`src/rtl/mod_counter_pkg.sv`:
```
// ============================================================================
// Module      : mod_counter_pkg
// Description : Shared types and default sizes for the modulo counter family.
// Revision    : 1.0 - initial release
// ============================================================================
`default_nettype none

package mod_counter_pkg;

    typedef enum logic {
        DIR_DOWN = 1'b0,
        DIR_UP   = 1'b1
    } count_dir_e;

    typedef enum logic {
        MODE_WRAP = 1'b0,
        MODE_SAT  = 1'b1
    } count_mode_e;

    localparam int c_WIDTH_DEFAULT          = 16;
    localparam int c_PRESCALE_WIDTH_DEFAULT = 8;

endpackage : mod_counter_pkg

`default_nettype wire

```
`src/rtl/mod_counter_tick_prescaler.sv`:
```
// ============================================================================
// Module      : tick_prescaler
// Description : Emits one tick every prescale+1 enabled cycles; restart zeroes
//               the phase. Also used by the UART baud generator.
// Revision    : 1.0 - initial release
// ============================================================================
`default_nettype none

module tick_prescaler
    import mod_counter_pkg::*;
#(
    parameter int PRESCALE_WIDTH = c_PRESCALE_WIDTH_DEFAULT
) (
    input  logic                      clk,
    input  logic                      reset,
    input  logic                      en,
    input  logic                      restart,
    input  logic [PRESCALE_WIDTH-1:0] prescale,
    output logic                      tick
);

    logic [PRESCALE_WIDTH-1:0] r_cnt;
    logic                      w_due;

    // >= rather than == so that lowering prescale below the phase still ticks.
    assign w_due = (r_cnt >= prescale);
    assign tick  = en & ~restart & w_due;

    always_ff @(posedge clk or posedge reset) begin
        if (reset) begin
            r_cnt <= '0;
        end else if (restart) begin
            r_cnt <= '0;
        end else if (en) begin
            if (w_due) begin
                r_cnt <= '0;
            end else begin
                r_cnt <= r_cnt + PRESCALE_WIDTH'(1);
            end
        end
    end

endmodule : tick_prescaler

`default_nettype wire

```
`src/rtl/mod_counter.sv`:
```
// ============================================================================
// Module      : mod_counter
// Description : Up/down modulo counter with load, wrap/saturate modes,
//               enable prescaler, terminal-count and wrap-event outputs.
// Revision    : 1.0 - initial release
// ============================================================================
`default_nettype none

module mod_counter
    import mod_counter_pkg::*;
#(
    parameter int WIDTH          = c_WIDTH_DEFAULT,
    parameter int PRESCALE_WIDTH = c_PRESCALE_WIDTH_DEFAULT
) (
    input  logic                      clk,
    input  logic                      reset,
    input  logic                      en,
    input  logic                      clr,
    input  logic                      load,
    input  logic [WIDTH-1:0]          load_value,
    input  logic                      dir,
    input  logic                      sat_mode,
    input  logic [WIDTH-1:0]          limit,
    input  logic [PRESCALE_WIDTH-1:0] prescale,
    output logic [WIDTH-1:0]          count,
    output logic                      at_bound,
    output logic                      wrapped,
    output logic                      step
);

    logic [WIDTH-1:0] r_count;
    logic             r_wrapped;
    logic [WIDTH-1:0] w_next_count;
    logic             w_wrap;
    logic             w_restart;
    logic             w_up;
    logic             w_sat;

    assign w_up      = (count_dir_e'(dir) == DIR_UP);
    assign w_sat     = (count_mode_e'(sat_mode) == MODE_SAT);
    assign w_restart = clr | load;

    tick_prescaler #(
        .PRESCALE_WIDTH(PRESCALE_WIDTH)
    ) u_prescaler (
        .clk      (clk),
        .reset    (reset),
        .en       (en),
        .restart  (w_restart),
        .prescale (prescale),
        .tick     (step)
    );

    // A count loaded above limit counts up to the boundary immediately, but
    // counts down normally from wherever it is.
    always_comb begin
        w_next_count = r_count;
        w_wrap       = 1'b0;
        if (w_up) begin
            if (r_count >= limit) begin
                if (w_sat) begin
                    w_next_count = limit;
                end else begin
                    w_next_count = '0;
                    w_wrap       = 1'b1;
                end
            end else begin
                w_next_count = r_count + WIDTH'(1);
            end
        end else begin
            if (r_count == '0) begin
                if (w_sat) begin
                    w_next_count = '0;
                end else begin
                    w_next_count = limit;
                    w_wrap       = 1'b1;
                end
            end else begin
                w_next_count = r_count - WIDTH'(1);
            end
        end
    end

    always_ff @(posedge clk or posedge reset) begin
        if (reset) begin
            r_count   <= '0;
            r_wrapped <= 1'b0;
        end else if (clr) begin
            r_count   <= '0;
            r_wrapped <= 1'b0;
        end else if (load) begin
            r_count   <= load_value;
            r_wrapped <= 1'b0;
        end else if (step) begin
            r_count   <= w_next_count;
            r_wrapped <= w_wrap;
        end else begin
            r_wrapped <= 1'b0;
        end
    end

    assign count    = r_count;
    assign wrapped  = r_wrapped;
    assign at_bound = w_up ? (r_count == limit) : (r_count == '0);

endmodule : mod_counter

`default_nettype wire

```
`config.mk`:
```
export PLATFORM = asap7
export DESIGN_NAME = mod_counter
export DESIGN_NICKNAME = d
export VERILOG_FILES = /design/src/rtl/mod_counter_pkg.sv /design/src/rtl/mod_counter_tick_prescaler.sv /design/src/rtl/mod_counter.sv
export SDC_FILE = /design/constraint.sdc
export NUM_CORES = 1
export LEC_CHECK = 0
export BUFFER_PORTS_ARGS = -buffer_cell BUFx2_ASAP7_75t_R
export CAP_MARGIN = 25
export CORE_ASPECT_RATIO = 2
export CORE_MARGIN = 1.5
export CORE_UTILIZATION = 45
export CORNER = TC
export DETAILED_ROUTE_END_ITERATION = 7
export HOLD_SLACK_MARGIN = 8.0
export PLACE_DENSITY = 0.71
export REMOVE_ABC_BUFFERS = 1
export SYNTH_ARGS = -nofsm -noshare
export SYNTH_HDL_FRONTEND = slang
export SYNTH_HIERARCHICAL = 1
export SYNTH_MINIMUM_KEEP_SIZE = 0
export SYNTH_SLANG_ARGS = --single-unit
export TNS_END_PERCENT = 50
```
`constraint.sdc`:
```
# times in ps, capacitances in fF
create_clock -name clk -period 395 [get_ports clk]
set_clock_uncertainty 10 [all_clocks]
set_input_delay 39.5 -clock clk [delete_from_list [all_inputs] [get_ports clk]]
set_output_delay 39.5 -clock clk [all_outputs]
set_load 5 [all_outputs]
```
# Word level (Yosys, flattened, before mapping)
# Cells that the tools add are included.
totals:
  reg_bits: 25
  input_bits: 47
  wordCells: 35
  out_inout_bits: 19
classes:
  n_eq_ne: 1
  n_mux: 19
  n_lt_le_gt_ge: 2
  reduce_logical: 3
  add_sub_neg: 3
  bitwise: 4
op_table:
  columns: ["cell", "n"]
  rows:
  - ["two-way mux 16 bit", 8]
  - ["two-way mux 8 bit", 3]
  - ["adder 16 x 1 -> 16 bit, second input constant", 1]
  - ["== test 16 bit", 1]
  - ["greater-or-equal comparator 16 bit", 1]
  - ["logical NOT 16 bit", 1]
  - ["subtractor 16 x 1 -> 16 bit, second input constant", 1]
  - ["adder 8 x 1 -> 8 bit, second input constant", 1]
  - ["greater-or-equal comparator 8 bit", 1]
  - ["two-way mux 1 bit", 8]
  - ["nonzero test 3 bit", 1]
  - ["bitwise AND 1 bit", 2]
  - ["nonzero test 2 bit", 1]
  - ["inverter 1 bit", 1]
  - ["OR 1 bit", 1]

# Longest topological paths before layout
# Gate-level depths: netlist of run 1.
logic_depth:
  word_depth: 7
  ltp_mapped: 14
  mapped_depth_nobuf: 11

# By module
# Netlist of run 1, hierarchy kept.
by_module_without_submodules:
  columns: ["module", "n_inst", "area_each_um2", "cells_per_inst"]
  rows:
  - ["mod_counter", 1, 37.208, 328]
  - ["tick_prescaler", 1, 9.725, 78]

# Worst setup path before layout of run 1
# OpenSTA, ideal clock, no wires.
synth_timing:
  kind: "in2reg"
  start: "input port load"
  end: "register r_count[14], in the netlist count[14]"
  stages: 14
  setup_time_ps: 21.9
  slack_ps: -53.9
  arrival_time_ps: 417.0
  required_time_ps: 363.1
  path_cell_list: "BUFx2 > OR2x2 > BUFx2 > BUFx2 > INVx1 > AND2x2 > INVx1 > NOR2x1 > NOR2x1 > NOR2x1 > OA21x2 > AND4x1 > AO32x1 > AO221x1"
synth_via:
  elab_chain_cells: 5
synth_rtl:
  columns: ["element", "line_no", "text"]
  rows:
  - ["start, declared", "mod_counter.sv:19", "input logic load,"]
  - ["OR 1 bit", "mod_counter.sv:41", "assign w_restart = clr | load;"]
  - ["via w_restart", "mod_counter.sv:35", "logic w_restart;"]
  - ["inverter 1 bit", "mod_counter_tick_prescaler.sv:27", "assign tick = en & ~restart & w_due;"]
  - ["bitwise AND 1 bit (2 in series)", "mod_counter_tick_prescaler.sv:27", null]
  - ["via step", "mod_counter.sv:28", "output logic step"]
  - ["nonzero test 3 bit (no line)", null, null]
  - ["end signal, assigned", "mod_counter.sv:92", "r_count <= load_value;"]
  - ["end signal, assigned", "mod_counter.sv:95", "r_count <= w_next_count;"]
  - ["end, declared", "mod_counter.sv:31", "logic [WIDTH-1:0] r_count;"]
# The timed path passes the listed nets, and every way through them passes these cells.
# A chain may end at the register's enable or synchronous reset.

# Final worst setup path of run 1
layout_timing:
  start: "register r_count[2], in the netlist count[2]"
  end: "register r_count[15], in the netlist count[15]"
layout_via:
  elab_chain_cells: 6
layout_rtl:
  columns: ["element", "line_no", "text"]
  rows:
  - ["subtractor 16 x 1 -> 16 bit, or another cell as far along", "mod_counter.sv:79", "w_next_count = r_count - WIDTH'(1);"]
  - ["two-way mux 16 bit (on tied branches)", "mod_counter.sv:71, mod_counter.sv:60", null]
  - ["two-way mux 16 bit *", "mod_counter.sv:59", "if (w_up) begin"]
  - ["two-way mux 16 bit *", "mod_counter.sv:94", "end else if (step) begin"]
  - ["two-way mux 16 bit *", "mod_counter.sv:91", "end else if (load) begin"]
  - ["two-way mux 16 bit *", "mod_counter.sv:88", "end else if (clr) begin"]
# Every way passes the cells marked *; elsewhere a longest branch is shown, timed or not. The select of a mux whose other input is x is not followed.

==> run summary, run 1 <==
===========================================================================
Status                                                         finished clean
Slew HR                                                               48.3%
H-tree depth reported by CTS                                              1
Number of buffers on the longest clock path                               2
Part of the Yosys area used for sequential elements                   20.2%
Startpoint types                                                   register
Combinational family with the most area after synthesis        compound AO/OA/AOI/OAI gates
Number of failing hold endpoints at the final stage                       0
Global Route Usage Sum                                                9.22%
Clock latency at the later pin of the worst-skew pair                 56 ps
Type of the tightest min-delay check                           input pin to register
Leakage power                                                       48.3 nW
Clock buffer count from CTS                                               3
Critical path start-end classification                         register to register
Detailed Route Iter0 Violations                                          91
Placed cell count                                                       614
Critical path arrival                                                415 ps
Average cell area after synthesis                               0.116 sq um
Antenna cell count                                                        0
Netlist area before placement                                    46.9 sq um
DIE HEIGHT                                                          17.4 um
Area fraction in compound gates after synthesis                       29.4%
Pins over their slew limit                                                0
Setup violation total in the final timing report                          0
CTS Root Cell                                                  BUFx4_ASAP7_75t_R
Tightest Pin Transition                                              165 ps
Layout overhead on the synthesized area                               24.8%
Timing-limited maximum frequency                                   2610 MHz
Critical path endpoint category                                    register
Flip-flop and latch count after synthesis                                25
CTS tree                                                              built
M3 wirelength from detailed routing                                  830 um
Number of nets with antenna violations after routing                      0
Area used by sequential logic in the layout                      9.48 sq um
RSZ-0062 raised after global routing                                     no
Layout cell share with drive strength beyond 1                        43.3%
Final Power                                                        0.257 mW
Count of input and output buffers                                        65
Total number of yosys warnings                                           33
Clock net sink count                                                     25
Xor and xnor fraction of the mapped netlist area                      10.9%
Placement row count                                                      53
Final Hold Slack                                                    10.1 ps
Die area                                                          178 sq um
Final-stage net count                                                   570
Layout Cells excl Fill                                                  628
Adder and majority cell fraction of the synthesized area              1.68%
Total wire length after detailed routing                            1.37 mm
Power per standard cell area                                   4390 mW/mm^2
FILL cells                                                              603
Total DRC errors in the routed layout                                     0
DIE WIDTH                                                           10.2 um
Minimum clock period after layout                                    384 ps
Post-detailed-placement cell area                                57.2 sq um
IO Pins                                                                  66
Library cells used by synthesis                                          36
Worst-path clk slew                                                   29 ps
Routed WL per cell                                                  2.18 um
Area used by multi-input combinational logic                     33.1 sq um
Ratio of final minimum period to clock period                         97.1%
Core area                                                         103 sq um
Maximum fanout along the worst path                                       6
Wire length of the first global-routing pass                        2.05 mm
DR WL M4                                                              96 um
Via count                                                              4417
Max-capacitance violation count                                           0
Number of instances in the synthesized netlist                          406
Vias in the first global route                                         4236
First-pass iteration count of the detailed router                         4
Placer Congestion                                                     0.566
Residual overflow from global routing                                     0
Routed length on M2                                                  393 um
DP HPWL                                                             1.11 mm
Synthesized-area fraction occupied by and/or/nand/nor cells           28.6%
Critical path data required time                                     427 ps
Area of all placed cells without fillers                         58.6 sq um
Peak supply drop                                                    1.62 mV
Maximum number of pins on one net before global-route repair             23
Starting utilization of the core area                                 45.7%
Post-detailed-route via-to-cell ratio                                  7.03
===========================================================================
-- synth_stat cells --
| library cell | count | area, sq um |
|---|---|---|
| INVx1_ASAP7_75t_R | 46 | 2.01 |
| AO21x1_ASAP7_75t_R | 32 | 2.80 |
| AND3x1_ASAP7_75t_R | 25 | 2.19 |
| DFFASRHQNx1_ASAP7_75t_R | 25 | 9.48 |
| BUFx2_ASAP7_75t_R | 24 | 1.75 |
| AND2x2_ASAP7_75t_R | 23 | 2.01 |
| OR3x1_ASAP7_75t_R | 22 | 1.92 |
| NAND2x1_ASAP7_75t_R | 20 | 1.75 |
| XNOR2x2_ASAP7_75t_R | 18 | 2.89 |
| NOR2x1_ASAP7_75t_R | 17 | 1.49 |
| OA21x2_ASAP7_75t_R | 17 | 1.74 |
| OAI21x1_ASAP7_75t_R | 15 | 1.75 |
| AO32x1_ASAP7_75t_R | 14 | 1.63 |
| XOR2x2_ASAP7_75t_R | 14 | 2.25 |
| AO221x1_ASAP7_75t_R | 13 | 1.90 |
| OR2x2_ASAP7_75t_R | 12 | 1.05 |
| AND4x1_ASAP7_75t_R | 10 | 1.02 |
| AOI21x1_ASAP7_75t_R | 10 | 1.17 |
| OA211x2_ASAP7_75t_R | 10 | 1.17 |
| OR4x1_ASAP7_75t_R | 7 | 0.714 |
| AND5x1_ASAP7_75t_R | 6 | 0.700 |
| MAJx2_ASAP7_75t_R | 6 | 0.787 |
| OAI22x1_ASAP7_75t_R | 3 | 0.437 |
| AO22x1_ASAP7_75t_R | 2 | 0.262 |
| BUFx4f_ASAP7_75t_R | 2 | 0.233 |
| OA22x2_ASAP7_75t_R | 2 | 0.292 |
| TIEHIx1_ASAP7_75t_R | 2 | 0.0875 |
| AND5x2_ASAP7_75t_R | 1 | 0.292 |
| AO222x2_ASAP7_75t_R | 1 | 0.175 |
| AO33x2_ASAP7_75t_R | 1 | 0.146 |
| AOI221x1_ASAP7_75t_R | 1 | 0.204 |
| AOI22x1_ASAP7_75t_R | 1 | 0.146 |
| BUFx3_ASAP7_75t_R | 1 | 0.0875 |
| BUFx6f_ASAP7_75t_R | 1 | 0.146 |
| NAND3x1_ASAP7_75t_R | 1 | 0.160 |
| OR5x1_ASAP7_75t_R | 1 | 0.117 |
-- state kept, by name, summed over array words and instances (netlist names) --
| name | flops |
|---|---|
| count | 16 |
| u_prescaler/r_cnt | 8 |
| wrapped | 1 |
-- power by group --
group          internal (mW)  switching [mW]
Clock                 0.0245          0.0250
Sequential            0.0528         0.00460
Combinational         0.0738          0.0764
-- layer usage --
layer / vias to the layer above / track usage, % / part of all wire, %
M1: 1662 / - / -
M2: 2446 / 15.1 / 29
M3: 258 / 24.2 / 60
M4: 51 / 1.33 / 7.0
M5: 0 / 2.63 / 3.7
M6: 0 / 0 / 0
M7: - / 0 / 0
-- worst max-delay path, stage by stage, from the launching register on --
cell and delay, ps:
DFFASRHQNx1_ASAP7_75t_R 71, BUFx3_ASAP7_75t_R 29, OR5x1_ASAP7_75t_R 55, OR4x1_ASAP7_75t_R 46
OR4x1_ASAP7_75t_R 57, OR3x1_ASAP7_75t_R 34, AND2x2_ASAP7_75t_R 19, OA211x2_ASAP7_75t_R 32
OAI21x1_ASAP7_75t_R 13
-- repair_timing --
item | CTS | global route
setup endpoints to repair | 1 | 1
endpoints found under the hold margin | 9 | 0
setup buffers | 3 | 4
hold buffers | 3 | 0
resized for setup | 0 | 1
-- layout make-up --
cell class                 instances  share of cell area (%)
tie                               25                    1.87
multi-input combinational        305                    56.6
timing repair buffer             117                    15.8
tap                              106                    5.28
clock buffer                       4                   0.871
sequential                        25                    16.2
inverter                          46                    3.43
-- placed cells by master (no fill, tap or decap) --
| master | netlist | layout |
|---|---|---|
| AND3x1_ASAP7_75t_R | 25 | 25 |
| AO222x2_ASAP7_75t_R | 1 | 1 |
| NAND2x1_ASAP7_75t_R | 20 | 20 |
| OAI21x1_ASAP7_75t_R | 15 | 15 |
| BUFx3_ASAP7_75t_R | 1 | 50 |
| XNOR2x2_ASAP7_75t_R | 18 | 18 |
| OR4x1_ASAP7_75t_R | 7 | 7 |
| AO21x1_ASAP7_75t_R | 32 | 32 |
| AND2x2_ASAP7_75t_R | 23 | 23 |
| AND5x1_ASAP7_75t_R | 6 | 6 |
| BUFx10_ASAP7_75t_R | 0 | 1 |
| DFFASRHQNx1_ASAP7_75t_R | 25 | 25 |
| INVx1_ASAP7_75t_R | 46 | 46 |
| OA22x2_ASAP7_75t_R | 2 | 2 |
| AO22x1_ASAP7_75t_R | 2 | 2 |
| OAI22x1_ASAP7_75t_R | 3 | 3 |
| AO221x1_ASAP7_75t_R | 13 | 13 |
| AOI221x1_ASAP7_75t_R | 1 | 1 |
| OA211x2_ASAP7_75t_R | 10 | 10 |
| AOI21x1_ASAP7_75t_R | 10 | 10 |
| AND5x2_ASAP7_75t_R | 1 | 1 |
| AOI22x1_ASAP7_75t_R | 1 | 1 |
| NAND3x1_ASAP7_75t_R | 1 | 1 |
| OR2x2_ASAP7_75t_R | 12 | 12 |
| OR5x1_ASAP7_75t_R | 1 | 1 |
| XOR2x2_ASAP7_75t_R | 14 | 14 |
| BUFx2_ASAP7_75t_R | 24 | 67 |
| AO32x1_ASAP7_75t_R | 14 | 14 |
| OA21x2_ASAP7_75t_R | 17 | 17 |
| OR3x1_ASAP7_75t_R | 22 | 22 |
| BUFx4_ASAP7_75t_R | 0 | 3 |
| MAJx2_ASAP7_75t_R | 6 | 6 |
| AND4x1_ASAP7_75t_R | 10 | 10 |
| TIEHIx1_ASAP7_75t_R | 2 | 25 |
| NOR2x1_ASAP7_75t_R | 17 | 17 |
| AO33x2_ASAP7_75t_R | 1 | 1 |
-- path summary, 6_finish.rpt --
kind / cells past startpoint / startpoint / slack, ps / endpoint
worst max-delay path: 8 / count[2] / 11 / count[15]
worst min-delay path: 3 / load_value[2] / 10 / count[2]
worst max register to register: 8 / count[2] / 11 / count[15]
worst min register to register: 2 / u_prescaler/r_cnt[3] / 81 / u_prescaler/r_cnt[3]
max in group asynchronous: 3 / reset / 317 / count[15]
min in group asynchronous: 4 / reset / 20 / u_prescaler/r_cnt[7]
-- metrics by stage --
stage               util [%]  worst slack [ps]  TNS (ps)
detailed placement      55.7              17.8         0
global route            57.0              1.97         0
finish                  57.0              11.5         0
floorplan                  -             -75.0      -289
CTS                     56.6             0.266         0
global placement        55.7              24.9         0
-- cell families after synthesis --
logic type | after synthesis
AND/OR/NAND/NOR | 145
adder cells (fa/ha/maj) | 6
AO/OA/AOI/OAI | 122
XOR/XNOR | 32
other | 2
buffers and inverters | 74
flip-flops | 25
(Power assumes the default switching activity.)
==> inputs of run 2 (changes only) <==
==> constraint.sdc (replaced) <==
# times in ps, capacitances in fF
create_clock -name clk -period 350 [get_ports clk]
set_clock_uncertainty 10 [all_clocks]
set_input_delay 35 -clock clk [delete_from_list [all_inputs] [get_ports clk]]
set_output_delay 35 -clock clk [all_outputs]
set_load 5 [all_outputs]
==> run summary, run 2 (synthesis gave the netlist of run 1 again) <==
======================================================================================
Placer Congestion                                                                0.571
H-tree depth reported by CTS                                                         1
Placed cell count                                                                  636
IO Pins                                                                             66
Cells traversed along the worst timing path                               XNOR2x2, OR3x1, OAI21x1, AOI21x1, NOR2x1, NOR2x1, NOR2x1, OA21x2, AND4x1, AO32x1, AO221x1
Total wire length after detailed routing                                       1.44 mm
Type of the tightest min-delay check                                      input pin to register
Maximum cell stage delay along the critical path                                 66 ps
Most congested layer reported by global routing                                     M3
Layout Cells excl Fill                                                             670
GR Util M3                                                                       25.5%
Detailed Route Iter0 Violations                                                     80
Post-detailed-route via-to-cell ratio                                             6.89
M2 capacity usage during global routing                                          15.8%
Most used cells in the layout excluding fill and tap cells                BUFx3_ASAP7_75t_R (79), BUFx2_ASAP7_75t_R (72), INVx1_ASAP7_75t_R (45)
Core area                                                                    103 sq um
Maximum fanout along the worst path                                                  4
Clock latency at the later pin of the worst-skew pair                            57 ps
Wire length of the first global-routing pass                                   2.19 mm
FILL cells                                                                         595
Post-detailed-placement cell area                                           59.4 sq um
Number of failing hold endpoints at the final stage                                  0
Most common cell after layout, fill and taps aside                        BUFx3_ASAP7_75t_R
Status                                                                    finished, violations left
Area used by sequential logic in the layout                                 9.48 sq um
Post-route setup slack                                                        -16.7 ps
Worst-path clk slew                                                              31 ps
Peak supply drop                                                               1.54 mV
Minimum clock period after layout                                               367 ps
Number of nets with antenna violations after routing                                 0
Routed WL per cell                                                             2.15 um
Critical path endpoint category                                               register
DIE WIDTH                                                                      10.2 um
RSZ-0062 raised after global routing                                               yes
Hold path cells                                                                      3
Clock buffer count from CTS                                                          3
Final-stage net count                                                              612
Timing-limited maximum frequency                                              2730 MHz
Tightest Pin Transition                                                         167 ps
Post-route core utilization                                                      61.3%
Most frequent cell on the critical path                                   NOR2x1_ASAP7_75t_R
Pins over their slew limit                                                           0
Via count                                                                         4613
Placement row count                                                                 53
Ratio of final minimum period to clock period                                     105%
Layout overhead on the synthesized area                                          34.3%
Die area                                                                     178 sq um
First-pass iteration count of the detailed router                                    4
Max-capacitance violation count                                                      0
Count of input and output buffers                                                   65
Area used by multi-input combinational logic                                33.6 sq um
Critical path data required time                                                382 ps
Startpoint types                                                              register
Depth of the worst register-to-register path                                        11
Leakage power                                                                  56.3 nW
Power per standard cell area                                              4700 mW/mm^2
Maximum number of pins on one net before global-route repair                        19
DP HPWL                                                                        1.15 mm
CTS Root Cell                                                             BUFx4_ASAP7_75t_R
Vias in the first global route                                                    4445
M4 routing resource usage after global routing                                   1.54%
Worst slack after detailed placement                                          -25.7 ps
CTS tree                                                                         built
Global Route Usage Sum                                                           9.82%
Failing checks                                                            negative setup slack
Starting utilization of the core area                                            45.7%
Critical path start-end classification                                    register to register
DIE HEIGHT                                                                     17.4 um
Number of buffers on the longest clock path                                          2
Area of all placed cells without fillers                                    63.0 sq um
Total DRC errors in the routed layout                                                0
Setup violation total in the final timing report                                    14
Slew HR                                                                          47.9%
Layout cell share with drive strength beyond 1                                   48.2%
Number of flip-flops under the largest register name                                16
Critical path arrival                                                           399 ps
Antenna cell count                                                                   0
Library cell contributing the largest single delay on the critical path   DFFASRHQNx1_ASAP7_75t_R
Flop-to-flop setup slack                                                        -17 ps
Clock net sink count                                                                25
Residual overflow from global routing                                                0
======================================================================================
[run 2: worst max-delay path: cells and delay by family, from the launching register on]
family | cells | cell delay [ps]
AND/OR/NAND/NOR | 5 | 127
AO/OA/AOI/OAI | 5 | 109
flip-flops | 1 | 66
XOR/XNOR | 1 | 38
[run 2: path summary, 6_finish.rpt]
check                                startpoint              endpoint
setup / recovery           u_prescaler/r_cnt[6]             count[14]
hold / removal                   load_value[11]             count[11]
setup reg to reg           u_prescaler/r_cnt[6]             count[14]
min in group asynchronous                 reset  u_prescaler/r_cnt[2]
hold reg to reg            u_prescaler/r_cnt[4]  u_prescaler/r_cnt[4]
max in group asynchronous                 reset              count[5]
[run 2: layer usage]
| metal | vias to the layer above | wire length [um] |
|---|---|---|
| M4 | 60 | 110 |
| M5 | 0 | 68 |
| M6 | 0 | 0 |
| M2 | 2528 | 390 |
| M1 | 1746 | - |
| M3 | 279 | 870 |
| M7 | - | 0 |
[run 2: report_power, final]
| part | total (mW) | switching, mW | internal, mW | leakage [nW] |
|---|---|---|---|---|
| sequential | 0.0644 | 0.00492 | 0.0595 | 3.79 |
| clock | 0.0486 | 0.0300 | 0.0186 | 0.426 |
| combinational | 0.183 | 0.0899 | 0.0933 | 52.0 |
[run 2: layout make-up]
class                      instances  share of cell area [%]
clock buffer                       4                   0.601
timing repair buffer             159                    21.3
sequential                        25                    15.0
inverter                          46                    3.22
tap                              106                    4.90
tie                               25                    1.73
multi-input combinational        305                    53.3
[run 2: timing repair]
item	in CTS	in global routing
setup buffers	14	8
resized for setup	6	9
hold buffers	8	0
hold endpoints to repair	17	0
setup endpoints to repair	16	19
pin swaps	22	9
[run 2: per-stage QoR]
stage	setup TNS (ps)	total power, mW	hold slack, ps
floorplan	-923	0.182	20.6
global placement	-76.5	0.235	45.4
detailed placement	-132	0.237	45.7
CTS	-45.5	0.290	8.01
global route	-229	0.303	8.06
finish	-109	0.296	6.83
